$ cat config.mk
export PLATFORM = asap7
export DESIGN_NAME = random_prefetch
export DESIGN_NICKNAME = d
export VERILOG_FILES = /design/src/rtl/random_prefetch.sv
export SDC_FILE = /design/constraint.sdc
export NUM_CORES = 1
export LEC_CHECK = 0
export BUFFER_PORTS_ARGS = -buffer_cell BUFx2_ASAP7_75t_R
export CAP_MARGIN = 20
export CORE_MARGIN = 1
export CORE_UTILIZATION = 55
export CORNER = TC
export DETAILED_ROUTE_END_ITERATION = 16
export PLACE_DENSITY = 0.76
export SLEW_MARGIN = 5
export SYNTH_ARGS = -nofsm -noshare
export SYNTH_HDL_FRONTEND = slang
export SYNTH_SLANG_ARGS = --single-unit
$ cat constraint.sdc
# times in ps, capacitances in fF
create_clock -name clk -period 280 [get_ports clk]
set_input_delay 42 -clock clk [delete_from_list [all_inputs] [get_ports clk]]
set_output_delay 42 -clock clk [all_outputs]
set_load 0.5 [all_outputs]
$ cat src/rtl/random_prefetch.sv
// Prefetch FIFO in front of the random number device. A RUN/DRAIN/WRITE/SETTLE
// sequencer reseeds the device without letting words from the old seed escape.
module random_prefetch #(
    parameter int DEPTH  = 4,
    parameter int SETTLE = 3
) (
    input  logic                   clk,
    input  logic                   reset,
    output logic                   rngRead,
    output logic                   rngWrite,
    output logic [31:0]            rngDataOut,
    input  logic                   rngReadValid,
    input  logic [31:0]            rngDataIn,
    output logic                   outValid,
    output logic [31:0]            outData,
    input  logic                   outReady,
    input  logic                   seedWrite,
    input  logic [31:0]            seedData,
    output logic                   seedBusy,
    output logic [$clog2(DEPTH):0] count
);
    localparam int AW        = $clog2(DEPTH);
    localparam int CW        = AW + 1;
    localparam int SW        = $clog2(SETTLE + 1);
    localparam int SETTLE_M1 = SETTLE - 1;
    localparam logic [CW:0]   DEPTH_W     = DEPTH[CW:0];
    localparam logic [SW-1:0] SETTLE_LAST = SETTLE_M1[SW-1:0];

    typedef enum logic [1:0] {
        ST_RUN    = 2'd0,
        ST_DRAIN  = 2'd1,
        ST_WRITE  = 2'd2,
        ST_SETTLE = 2'd3
    } state_t;

    state_t         state_r, state_next_s;
    logic [31:0]    mem_r [DEPTH];
    logic [AW-1:0]  wr_ptr_r, rd_ptr_r, wr_ptr_next_s, rd_ptr_next_s;
    logic [CW-1:0]  count_r, count_next_s, remain_s;
    logic [CW:0]    in_flight_s;
    logic [1:0]     outstanding_r, outst_next_s;
    logic [SW-1:0]  settle_cnt_r;
    logic [31:0]    seed_r, out_data_r, head_next_s, rng_data_out_r, data_out_next_s;
    logic           rng_read_r, rng_write_r, out_valid_r, seed_busy_r;
    logic           rd_next_s, wr_next_s, busy_next_s, valid_next_s;
    logic           seed_accept_s, push_s, pop_s, flush_s;

    assign seed_accept_s = (state_r == ST_RUN) && seedWrite && !seed_busy_r;
    // Responses arriving outside RUN belong to the old seed and are dropped.
    assign push_s        = rngReadValid && (state_r == ST_RUN);
    assign pop_s         = out_valid_r && outReady;
    assign flush_s       = (state_r == ST_DRAIN) && (state_next_s == ST_WRITE);

    // Sequencer state register
    always_ff @(posedge clk or negedge reset) begin
        if (!reset) begin
            state_r <= ST_RUN;
        end else begin
            state_r <= state_next_s;
        end
    end

    // Sequencer next-state logic
    always_comb begin
        state_next_s = state_r;
        case (state_r)
            ST_RUN: begin
                if (seed_accept_s) state_next_s = ST_DRAIN;
                else               state_next_s = ST_RUN;
            end
            ST_DRAIN: begin
                if (outstanding_r == 2'd0) state_next_s = ST_WRITE;
                else                       state_next_s = ST_DRAIN;
            end
            ST_WRITE: state_next_s = ST_SETTLE;
            ST_SETTLE: begin
                if (settle_cnt_r == SETTLE_LAST) state_next_s = ST_RUN;
                else                             state_next_s = ST_SETTLE;
            end
            default: state_next_s = ST_RUN;
        endcase
    end

    // Sequencer outputs, computed one cycle ahead so every port is a flop
    always_comb begin
        rd_next_s       = 1'b0;
        wr_next_s       = 1'b0;
        busy_next_s     = 1'b1;
        data_out_next_s = 32'd0;
        // Words already owned: stored, awaiting response, and the read now on the bus.
        in_flight_s = {1'b0, count_r} + {{(CW - 1){1'b0}}, outstanding_r}
                    + {{CW{1'b0}}, rng_read_r};
        if (state_next_s == ST_RUN) begin
            busy_next_s = 1'b0;
            if (in_flight_s < DEPTH_W) rd_next_s = 1'b1;
            else                       rd_next_s = 1'b0;
        end else begin
            busy_next_s = 1'b1;
            rd_next_s   = 1'b0;
        end
        if (state_next_s == ST_WRITE) begin
            wr_next_s       = 1'b1;
            data_out_next_s = seed_r;
        end else begin
            wr_next_s       = 1'b0;
            data_out_next_s = 32'd0;
        end
    end

    // Outstanding device responses
    always_comb begin
        outst_next_s = outstanding_r;
        case ({rng_read_r, rngReadValid && (outstanding_r != 2'd0)})
            2'b10:   outst_next_s = outstanding_r + 2'd1;
            2'b01:   outst_next_s = outstanding_r - 2'd1;
            default: outst_next_s = outstanding_r;
        endcase
    end

    // FIFO pointer/count update and show-ahead head selection
    always_comb begin
        count_next_s  = count_r;
        rd_ptr_next_s = rd_ptr_r;
        wr_ptr_next_s = wr_ptr_r;
        head_next_s   = out_data_r;
        valid_next_s  = 1'b0;
        remain_s      = count_r - {{(CW - 1){1'b0}}, pop_s};
        if (flush_s) begin
            count_next_s  = {CW{1'b0}};
            rd_ptr_next_s = {AW{1'b0}};
            wr_ptr_next_s = {AW{1'b0}};
            head_next_s   = out_data_r;
            valid_next_s  = 1'b0;
        end else begin
            count_next_s  = remain_s + {{(CW - 1){1'b0}}, push_s};
            rd_ptr_next_s = rd_ptr_r + {{(AW - 1){1'b0}}, pop_s};
            wr_ptr_next_s = wr_ptr_r + {{(AW - 1){1'b0}}, push_s};
            if (remain_s != {CW{1'b0}}) begin
                head_next_s  = mem_r[rd_ptr_next_s];
                valid_next_s = 1'b1;
            end else if (push_s) begin
                head_next_s  = rngDataIn;
                valid_next_s = 1'b1;
            end else begin
                head_next_s  = out_data_r;
                valid_next_s = 1'b0;
            end
        end
    end

    // Datapath and output registers
    always_ff @(posedge clk or negedge reset) begin
        if (!reset) begin
            rng_read_r     <= 1'b0;
            rng_write_r    <= 1'b0;
            rng_data_out_r <= 32'd0;
            seed_busy_r    <= 1'b0;
            seed_r         <= 32'd0;
            outstanding_r  <= 2'd0;
            settle_cnt_r   <= {SW{1'b0}};
            count_r        <= {CW{1'b0}};
            rd_ptr_r       <= {AW{1'b0}};
            wr_ptr_r       <= {AW{1'b0}};
            out_data_r     <= 32'd0;
            out_valid_r    <= 1'b0;
        end else begin
            rng_read_r     <= rd_next_s;
            rng_write_r    <= wr_next_s;
            rng_data_out_r <= data_out_next_s;
            seed_busy_r    <= busy_next_s;
            outstanding_r  <= outst_next_s;
            count_r        <= count_next_s;
            rd_ptr_r       <= rd_ptr_next_s;
            wr_ptr_r       <= wr_ptr_next_s;
            out_data_r     <= head_next_s;
            out_valid_r    <= valid_next_s;
            if (state_r == ST_SETTLE) settle_cnt_r <= settle_cnt_r + {{(SW - 1){1'b0}}, 1'b1};
            else                      settle_cnt_r <= {SW{1'b0}};
            if (seed_accept_s) seed_r <= seedData;
            else               seed_r <= seed_r;
        end
    end

    // FIFO storage; contents need no reset because count gates visibility
    always_ff @(posedge clk) begin
        if (push_s) mem_r[wr_ptr_r] <= rngDataIn;
    end

    assign rngRead    = rng_read_r;
    assign rngWrite   = rng_write_r;
    assign rngDataOut = rng_data_out_r;
    assign outValid   = out_valid_r;
    assign outData    = out_data_r;
    assign seedBusy   = seed_busy_r;
    assign count      = count_r;

endmodule

==> run metrics, run 1 <==
wire per inst 2.01 um; slew at the pin with the worst max-slew slack 199 ps; most common flop cell mapped by yosys DFFHQNx1_ASAP7_75t_R; clock-pin slew of the registers on the worst-case setup and hold paths 16 ps; final critical-path setup slack 3.45 ps; CTS tree done; unrepaired setup endpoints after global routing yes; P_int 3420 uW; worst slack at placement 11.2 ps; number of global-route vias before repair 11500; Clk network pwr share 16.5%; VDD IR max 0.00854 V; Skew-Pair Late Insertion Delay 102 ps; routed wl M3 1810 um; signed area change from the synthesized netlist to the final layout 22.5%; number of buffers created by CTS 29; Routed M2 length 1240 um; diode count 0; Slew Viols, Final 0; sequential cell fraction of total power 38.9%; max-cap violation count 0; data required time at the worst endpoint 359 ps; critical path capture point outData[16]; endpoint of the worst register-to-register path outData[16]; maximum level of the CTS H-tree 1; CTS sink cnt 241; async set-reset flop share out of synthesis 46.9%; routability congestion estimate 0.553; synthesized cell area 166 sq um; via count 12200; register-to-register setup slack 3 ps; total global-route track usage 11.5%; P per Cell Area 25000 nW/um^2; outcome completed; RR Startpoint outValid; core footprint 294 sq um; type of element capturing the critical path register; first-pass GRT wire length 5580 um; Static Leakage 0.161 uW; Hold/Removal Path Class input port to register; number of detailed-routing iterations run before antenna repair 3; total power 5080 uW; fin crit period 277 ps; # nets final 1685; final count of hold timing violations 0; number of failing setup endpoints in the final timing report 0; origin of the worst setup path outValid; share of power burned in combinational logic 44.5%; number of instances in the synthesized netlist 1184; drt first-iter violations 329; net switching power figure 1660 uW; flip-flop and latch count after synthesis 241; area enclosed by the die boundary 375 sq um; part of the Yosys area used for sequential elements 48.4%; maximum fanout along the worst path 14; pin count of the biggest net entering global routing 114; I/O pin total 140; number of buffers on the longest clock path 3; buffer cell driving the clock tree root BUFx4_ASAP7_75t_R; number of buffers inserted by port buffering 139; routed length on M4 386 um; crit path DAT 355 ps; final HPWL from detailed placement 2080 um; average cell area after synthesis 0.140 sq um; switching part of the total 32.6%; Tcrit/Tclk final 98.8%; gr ovfl total 0; skew final 8.47 ps; Startpoint Class register; y dimension of the die 19.4 um; maximum clock frequency 3620 MHz; r2r worst-path depth 6; width of the die 19.4 um; Avg Vias per Cell 6.89; Worst slew margin 37.8%; number of design rule violations left after detail routing 0; number of placement rows 63; critical path type register to register; effective utilization at floorplan 56.4%; Yosys warning count 1; ratio of cells with drive above 1 in the final layout 39.7%; count of unique library cells instantiated by Yosys 33; remaining antenna violation count after routing 0; Routed Wire Length 3540 um
[logic make-up (layout without fill, tap and decap cells)]
family          after synthesis  after routing  synth area share (%)
buf+inv                     210            553                  9.05
compound gates              311            311                  19.4
fa+ha+maj                     2              2                 0.158
simple gates                415            415                  22.6
flops                       241            241                  48.4
other cells                   1            113                0.0264
xor+xnor                      4              4                 0.387
[Yosys cell counts (2+ instances only)]
library cell | n | area (sq um)
OAI21x1_ASAP7_75t_R | 3 | 0.350
AO21x2_ASAP7_75t_R | 59 | 6.02
AOI21x1_ASAP7_75t_R | 4 | 0.467
AO32x1_ASAP7_75t_R | 32 | 3.73
BUFx3_ASAP7_75t_R | 25 | 2.19
NAND2x1_ASAP7_75t_R | 197 | 17.2
DFFASRHQNx1_ASAP7_75t_R | 113 | 42.8
AO21x1_ASAP7_75t_R | 77 | 6.74
INVx2_ASAP7_75t_R | 2 | 0.117
OA211x2_ASAP7_75t_R | 66 | 7.70
MAJx2_ASAP7_75t_R | 2 | 0.262
AND2x2_ASAP7_75t_R | 3 | 0.262
BUFx12f_ASAP7_75t_R | 8 | 2.10
INVx1_ASAP7_75t_R | 111 | 4.86
NOR2x1_ASAP7_75t_R | 131 | 11.5
BUFx6f_ASAP7_75t_R | 12 | 1.75
OR3x1_ASAP7_75t_R | 7 | 0.612
XNOR2x2_ASAP7_75t_R | 3 | 0.481
BUFx2_ASAP7_75t_R | 45 | 3.28
AND4x1_ASAP7_75t_R | 34 | 3.47
AND3x2_ASAP7_75t_R | 2 | 0.204
INVx4_ASAP7_75t_R | 2 | 0.175
AND3x1_ASAP7_75t_R | 5 | 0.437
OA21x2_ASAP7_75t_R | 70 | 7.14
OR4x1_ASAP7_75t_R | 33 | 3.37
DFFHQNx1_ASAP7_75t_R | 128 | 37.3
BUFx4f_ASAP7_75t_R | 4 | 0.467
[metal layers]
layer | share of wire, % | up-vias | global-route usage (%)
M1 | - | 4708 | -
M2 | 35 | 6631 | 25.9
M3 | 51 | 688 | 24.7
M4 | 11 | 134 | 2.69
M5 | 3.1 | 0 | 2.35
M6 | 0 | 0 | 0
M7 | 0 | - | 0
[cells in the final DEF (no fill, tap or decap), types with 3 or more instances in the layout]
| cell type | instances |
|---|---|
| AND2x2_ASAP7_75t_R | 3 |
| AND3x1_ASAP7_75t_R | 5 |
| AND4x1_ASAP7_75t_R | 34 |
| AO21x1_ASAP7_75t_R | 76 |
| AO21x2_ASAP7_75t_R | 60 |
| AO32x1_ASAP7_75t_R | 32 |
| AOI21x1_ASAP7_75t_R | 4 |
| BUFx10_ASAP7_75t_R | 3 |
| BUFx2_ASAP7_75t_R | 337 |
| BUFx3_ASAP7_75t_R | 30 |
| BUFx4_ASAP7_75t_R | 3 |
| BUFx4f_ASAP7_75t_R | 4 |
| BUFx6f_ASAP7_75t_R | 24 |
| BUFx8_ASAP7_75t_R | 33 |
| DFFASRHQNx1_ASAP7_75t_R | 113 |
| DFFHQNx1_ASAP7_75t_R | 128 |
| INVx1_ASAP7_75t_R | 111 |
| INVx3_ASAP7_75t_R | 3 |
| NAND2x1_ASAP7_75t_R | 197 |
| NOR2x1_ASAP7_75t_R | 131 |
| OA211x2_ASAP7_75t_R | 66 |
| OA21x2_ASAP7_75t_R | 70 |
| OAI21x1_ASAP7_75t_R | 3 |
| OR3x1_ASAP7_75t_R | 7 |
| OR4x1_ASAP7_75t_R | 33 |
| TIEHIx1_ASAP7_75t_R | 113 |
| XNOR2x2_ASAP7_75t_R | 3 |
[what timing repair did]
item                       in CTS  in global routing
cloned                          0                  1
setup buffers                   1                  6
hold buffers                  165                 19
resized for setup               0                  7
pin swaps                       0                 17
hold endpoints to repair      306                 58
setup endpoints to repair       1                 58
[state kept, by name (all words and copies together), names as in the netlist]
| name | flops |
|---|---|
| mem_r | 128 |
| outData | 32 |
| rngDataOut | 32 |
| seed_r | 32 |
| count | 3 |
| outstanding_r | 2 |
| rd_ptr_r | 2 |
| settle_cnt_r | 2 |
| state_r | 2 |
| wr_ptr_r | 2 |
| outValid | 1 |
| rngRead | 1 |
| rngWrite | 1 |
| seedBusy | 1 |
[through the flow]
| stage | std cells | hold slack [ps] | instance area [sq um] | utilization [%] | TNS [ps] |
|---|---|---|---|---|---|
| 2_1_floorplan | 1296 | 20.8 | 171 | - | 0 |
| 3_5_place_dp | 1520 | 60.7 | 181 | 61.7 | 0 |
| 6_report | 1765 | 3.81 | 203 | 69.1 | 0 |
| 4_1_cts | 1739 | 0.103 | 201 | 68.3 | 0 |
| 5_1_grt | 1765 | 0.0886 | 203 | 69.1 | -47.9 |
| 3_3_place_gp | 1520 | 60.3 | 181 | 61.7 | 0 |
[final cells by class]
class	instances	area, sq um
clock buffer	52	7.35
clock inverter	2	0.146
fill	1462	91.0
inverter	116	5.22
multi-input combinational	732	70.5
sequential	241	80.2
tap	126	3.67
tie	113	4.94
timing repair buffer	383	30.9
[worst max-delay path: stages, from the launching register on]
cell	delay, ps
DFFASRHQNx1_ASAP7_75t_R	71
BUFx3_ASAP7_75t_R	29
OR3x1_ASAP7_75t_R	39
AOI21x1_ASAP7_75t_R	26
BUFx3_ASAP7_75t_R	39
OR4x1_ASAP7_75t_R	22
AO32x1_ASAP7_75t_R	23
[power by group through the flow]
stage	logic [uW]	registers, uW	clock network [uW]
global route	2370	2000	879
CTS	2210	1980	844
detailed placement	2100	2010	0
finish	2260	1980	840
global placement	2080	2000	0
floorplan	1750	1980	0
[worst min-delay path by stage]
stage	from	endpoint	slack, ps	cells after the start
final	rngDataIn[25]	outData[25]	4	4
after global routing	rngDataIn[20]	outData[20]	0.09	4
after CTS	rngDataIn[6]	outData[6]	0.1	4
after detailed placement	seed_r[0]	rngDataOut[0]	61	1
after global placement	seed_r[15]	rngDataOut[15]	60	1
after floorplan	reset	count[0]	21	0
(Power assumes the default switching activity.)
==> run 2, diff against run 1 <==
Settings changed: CORE_UTILIZATION 55 to 40, PLACE_DENSITY 0.76 to 0.59.
==> run metrics, run 2 (synthesis results as in run 1) <==
outcome completed; Startpoint Class register; most common library cell in the layout ignoring fill and taps BUFx2_ASAP7_75t_R; Skew-Pair Late Insertion Delay 102 ps; first-pass GRT wire length 5910 um; Tcrit/Tclk final 99.3%; post-route cell area 205 sq um; cell count after placement 1540; remaining antenna violation count after routing 0; number of failing setup endpoints in the final timing report 0; number of buffers created by CTS 30; number of design rule violations left after detail routing 0; wire per inst 2.07 um; endpoint of the worst register-to-register path mem_r[3][25]; M3 track demand over resource 18.6%; slew at the pin with the worst max-slew slack 190 ps; number of buffers on the longest clock path 3; area after detailed placement 181 sq um; hold slack final 5.76 ps; number of placement rows 75; Hold/Removal Path Class input port to asynchronous set/reset pin; via count 12200; number of flip-flops in the largest register 128; maximum fanout along the worst path 17; number of buffers inserted by port buffering 139; Static Leakage 0.163 uW; CTS sink cnt 241; skew final 6.92 ps; y dimension of the die 22.4 um; gr ovfl total 0; crit path DAT 369 ps; maximum level of the CTS H-tree 1; r2r worst-path depth 5; core footprint 411 sq um; VDD IR max 0.00759 V; diode count 0; largest register by flop count mem_r; critical path type register to register; CTS tree done; count of placed standard cells in the final layout, fillers left out 1807; M2 demand-to-capacity share in global routing 20.9%; routability congestion estimate 0.530; number of detailed-routing iterations run before antenna repair 5; fin crit period 278 ps; Avg Vias per Cell 6.76; unrepaired setup endpoints after global routing yes; register-to-register setup slack 2 ps; effective utilization at floorplan 40.3%; I/O pin total 140; Worst slew margin 40.6%; Slew Viols, Final 0; RR Startpoint state_r[1]; area enclosed by the die boundary 500 sq um; Routed Wire Length 3750 um; final count of hold timing violations 0; total global-route track usage 9.02%; clock-pin slew of the registers on the worst-case setup and hold paths 16 ps; signed area change from the synthesized netlist to the final layout 23.7%; buffer cell driving the clock tree root BUFx4_ASAP7_75t_R; # nets final 1705; width of the die 22.4 um; pin count of the biggest net entering global routing 93; global-route layer with the greatest usage M2; Setup TNS 0 ps; type of element capturing the critical path register; maximum clock frequency 3600 MHz; ratio of cells with drive above 1 in the final layout 40.3%; global-route M4 utilization 2.10%; drt first-iter violations 270; final HPWL from detailed placement 2260 um; data required time at the worst endpoint 371 ps; commonest cells after routing, fill and taps aside BUFx2_ASAP7_75t_R (359), NAND2x1_ASAP7_75t_R (197), NOR2x1_ASAP7_75t_R (131), DFFHQNx1_ASAP7_75t_R (128); P per Cell Area 24700 nW/um^2; max-cap violation count 0; number of global-route vias before repair 11700
run 2: cell count changes in the layout (fill, tap and decap cells not counted), sizes merged:
| cell | delta |
|---|---|
| BUF | +19 |
| INV | -1 |
run 2: how the worst max path moves through the flow:
stage | start | endpoint | slack, ps | depth (start not counted)
global route | state_r[1] | mem_r[1][29] | -6 | 5
CTS | rngRead | rngRead | 0.06 | 2
finish | state_r[1] | mem_r[3][25] | 2 | 5
floorplan | state_r[0] | mem_r[3][10] | 29 | 7
detailed placement | outValid | outData[15] | 9 | 6
global placement | outValid | outData[15] | 12 | 6
run 2: timing repair:
action / in CTS / in global routing
resized for setup: 0 / 18
hold buffers: 197 / 11
setup endpoints to repair: 0 / 36
endpoints found under the hold margin: 308 / 26
setup buffers: 0 / 6
run 2: routing by layer:
layer  wire, um  part of all wire, %  vias up
M4          290                  7.7      150
M6            0                    0        2
M1            -                    -     4746
M3         1810                   48      627
M5          143                  3.8        2
M7            2                0.053        -
M2         1500                   40     6692
run 2: area by class of cell:
type                            count  area (sq um)
Fill cell                        2153           206
Sequential cell                   241          80.2
Multi-Input combinational cell    732          70.6
Timing Repair Buffer              402          32.4
Clock buffer                       52          7.16
Inverter                          116          5.25
Tie cell                          113          4.94
Tap cell                          150          4.37
Clock inverter                      1        0.0875
run 2: worst max-delay path, cell delays in order, from the launching register on:
cell and delay [ps]:
DFFASRHQNx1_ASAP7_75t_R 73, NAND3x1_ASAP7_75t_R 54, OR3x1_ASAP7_75t_R 39, BUFx3_ASAP7_75t_R 41, OA21x2_ASAP7_75t_R 32, BUFx2_ASAP7_75t_R 17
run 2: report_power, final:
group          internal [uW]  leakage, uW  switching, uW  total, uW
combinational           1280        0.106            988       2270
sequential              1670       0.0475            310       1980
clock                    463      0.00928            360        823
run 2: metrics by stage:
| stage | power, uW | setup WS (ps) | utilization (%) |
|---|---|---|---|
| 5_1_grt | 5270 | -5.66 | 49.9 |
| 3_3_place_gp | 4080 | 12.5 | 44.1 |
| 3_5_place_dp | 4100 | 8.53 | 44.1 |
| 2_1_floorplan | 3730 | 28.6 | - |
| 4_1_cts | 5040 | 0.0616 | 49.3 |
| 6_report | 5070 | 1.98 | 49.9 |
==> run 3, diff against run 2 <==
Settings changed: CORE_UTILIZATION 40 to 50, PLACE_DENSITY 0.59 to 0.69.
Clock period 280 ps to 260 ps, I/O delays scaled along.
==> run metrics, run 3 (synthesis results as in run 1) <==
critical path type register to register; # nets final 1785; area after detailed placement 184 sq um; worst hold path depth 5; routability congestion estimate 0.563; total global-route track usage 11.0%; Routed Wire Length 4060 um; final count of hold timing violations 0; post-route cell area 217 sq um; data required time at the worst endpoint 351 ps; unrepaired setup endpoints after global routing yes; final critical-path setup slack -23.5 ps; maximum level of the CTS H-tree 1; Storage cell area 80.2 sq um; largest register by flop count mem_r; buffer cell driving the clock tree root BUFx4_ASAP7_75t_R; Startpoint Class register; Post-Route Utilization 66.0%; Skew-Pair Late Insertion Delay 104 ps; pin count of the biggest net entering global routing 43; Tcrit/Tclk final 109%; routed wl M3 2020 um; CTS sink cnt 241; number of flip-flops in the largest register 128; number of buffers inserted by port buffering 139; clock-pin slew of the registers on the worst-case setup and hold paths 18 ps; multi-input combinational cell area 71.4 sq um; I/O pin total 140; register-to-register setup slack -23 ps; most common library cell in the layout ignoring fill and taps BUFx2_ASAP7_75t_R; number of placement rows 67; signed area change from the synthesized netlist to the final layout 30.7%; Routed M2 length 1410 um; number of buffers created by CTS 29; maximum clock frequency 3530 MHz; final HPWL from detailed placement 2250 um; type of element capturing the critical path register; width of the die 20.2 um; Avg Vias per Cell 6.95; RR Startpoint rd_ptr_r[1]; area enclosed by the die boundary 408 sq um; highest signal layer in the routed design M5; core footprint 328 sq um; routed length on M4 508 um; endpoint of the worst register-to-register path outData[2]; remaining antenna violation count after routing 0; Static Leakage 0.187 uW; outcome finished, violations left; wire per inst 2.17 um; crit path DAT 375 ps; skew final 10.1 ps; total power 5750 uW; worst hold path startpoint seedData[28]; number of failing setup endpoints in the final timing report 50; commonest cells after routing, fill and taps aside BUFx2_ASAP7_75t_R (363), NAND2x1_ASAP7_75t_R (192), NOR2x1_ASAP7_75t_R (130), DFFHQNx1_ASAP7_75t_R (128); ratio of cells with drive above 1 in the final layout 43.7%; gr ovfl total 0; number of detailed-routing iterations run before antenna repair 4; via count 13000; VDD IR max 0.00813 V; number of buffers on the longest clock path 3; number of design rule violations left after detail routing 0; slew at the pin with the worst max-slew slack 126 ps; fin crit period 283 ps; y dimension of the die 20.2 um; maximum fanout along the worst path 6; first-pass GRT wire length 5910 um; P per Cell Area 26500 nW/um^2; diode count 0; effective utilization at floorplan 50.5%; Slew Viols, Final 0; hold slack final 5.69 ps; end of the worst hold path seed_r[28]; CTS tree done; Worst slew margin 60.7%; drt first-iter violations 327; number of global-route vias before repair 11800; Hold/Removal Path Class input port to register; violated checks setup timing; max-cap violation count 0; filler instances 1629; r2r worst-path depth 7
==> run 3: changes by cell type in the layout (fill, tap and decap cells not counted), moves of 6 or more <==
cell	delta
BUFx6f_ASAP7_75t_R	+28
BUFx12f_ASAP7_75t_R	+13
BUFx4f_ASAP7_75t_R	+11
BUFx3_ASAP7_75t_R	+18
BUFx4_ASAP7_75t_R	+6
==> run 3: how the worst max path moves through the flow <==
stage	from	to	slack, ps	cells past startpoint
floorplan	state_r[0]	mem_r[3][10]	9	7
global placement	rd_ptr_r[1]	outData[18]	0.1	6
detailed placement	rd_ptr_r[1]	outData[21]	-1	6
CTS	outValid	outValid	-19	3
global route	rd_ptr_r[1]	outData[30]	-30	7
finish	rd_ptr_r[1]	outData[2]	-23	7
==> run 3: per-layer routing <==
metal	vias to the layer above	GRT usage, %
M7	-	0
M6	0	0
M5	0	2.32
M4	159	2.47
M3	955	23.2
M2	6987	25.7
M1	4907	-
==> run 3: report_power, final <==
group	switching (uW)	internal (uW)	total [uW]
logic	1150	1580	2740
registers	338	1800	2130
clock network	401	479	880
==> run 3: worst max-delay path: stages (launching register included) <==
cell and delay [ps]:
DFFASRHQNx1_ASAP7_75t_R 70, BUFx3_ASAP7_75t_R 31, BUFx12f_ASAP7_75t_R 23, BUFx4_ASAP7_75t_R 34, NAND2x1_ASAP7_75t_R 10, OA211x2_ASAP7_75t_R 37
OR4x1_ASAP7_75t_R 35, AO32x1_ASAP7_75t_R 29
==> run 3: area by class of cell <==
| type | instances | share of cell area, % |
|---|---|---|
| multi-input cells | 732 | 32.9 |
| inverters | 116 | 2.42 |
| repair inverters | 1 | 0.0269 |
| tie cells | 113 | 2.28 |
| well taps | 134 | 1.80 |
| clock inverters | 5 | 0.148 |
| repair buffers | 482 | 20.2 |
| clock buffers | 49 | 3.16 |
| flip-flops and latches | 241 | 37.0 |
==> run 3: repair_timing <==
action                                  CTS  global route
gates cloned                              6            21
endpoints found under the setup margin   53           113
setup buffers                             9            14
pin swaps                                 4             5
hold endpoints to repair                254            16
resized for setup                        32            72
hold buffers                            205            14
==> run 3: per-stage QoR <==
step	setup slack (ps)	TNS (ps)	cells
floorplan	8.57	0	1296
global placement	0.147	0	1550
detailed placement	-0.961	-4.77	1550
CTS	-18.6	-227	1824
global route	-29.9	-1132	1873
finish	-23.5	-630	1873
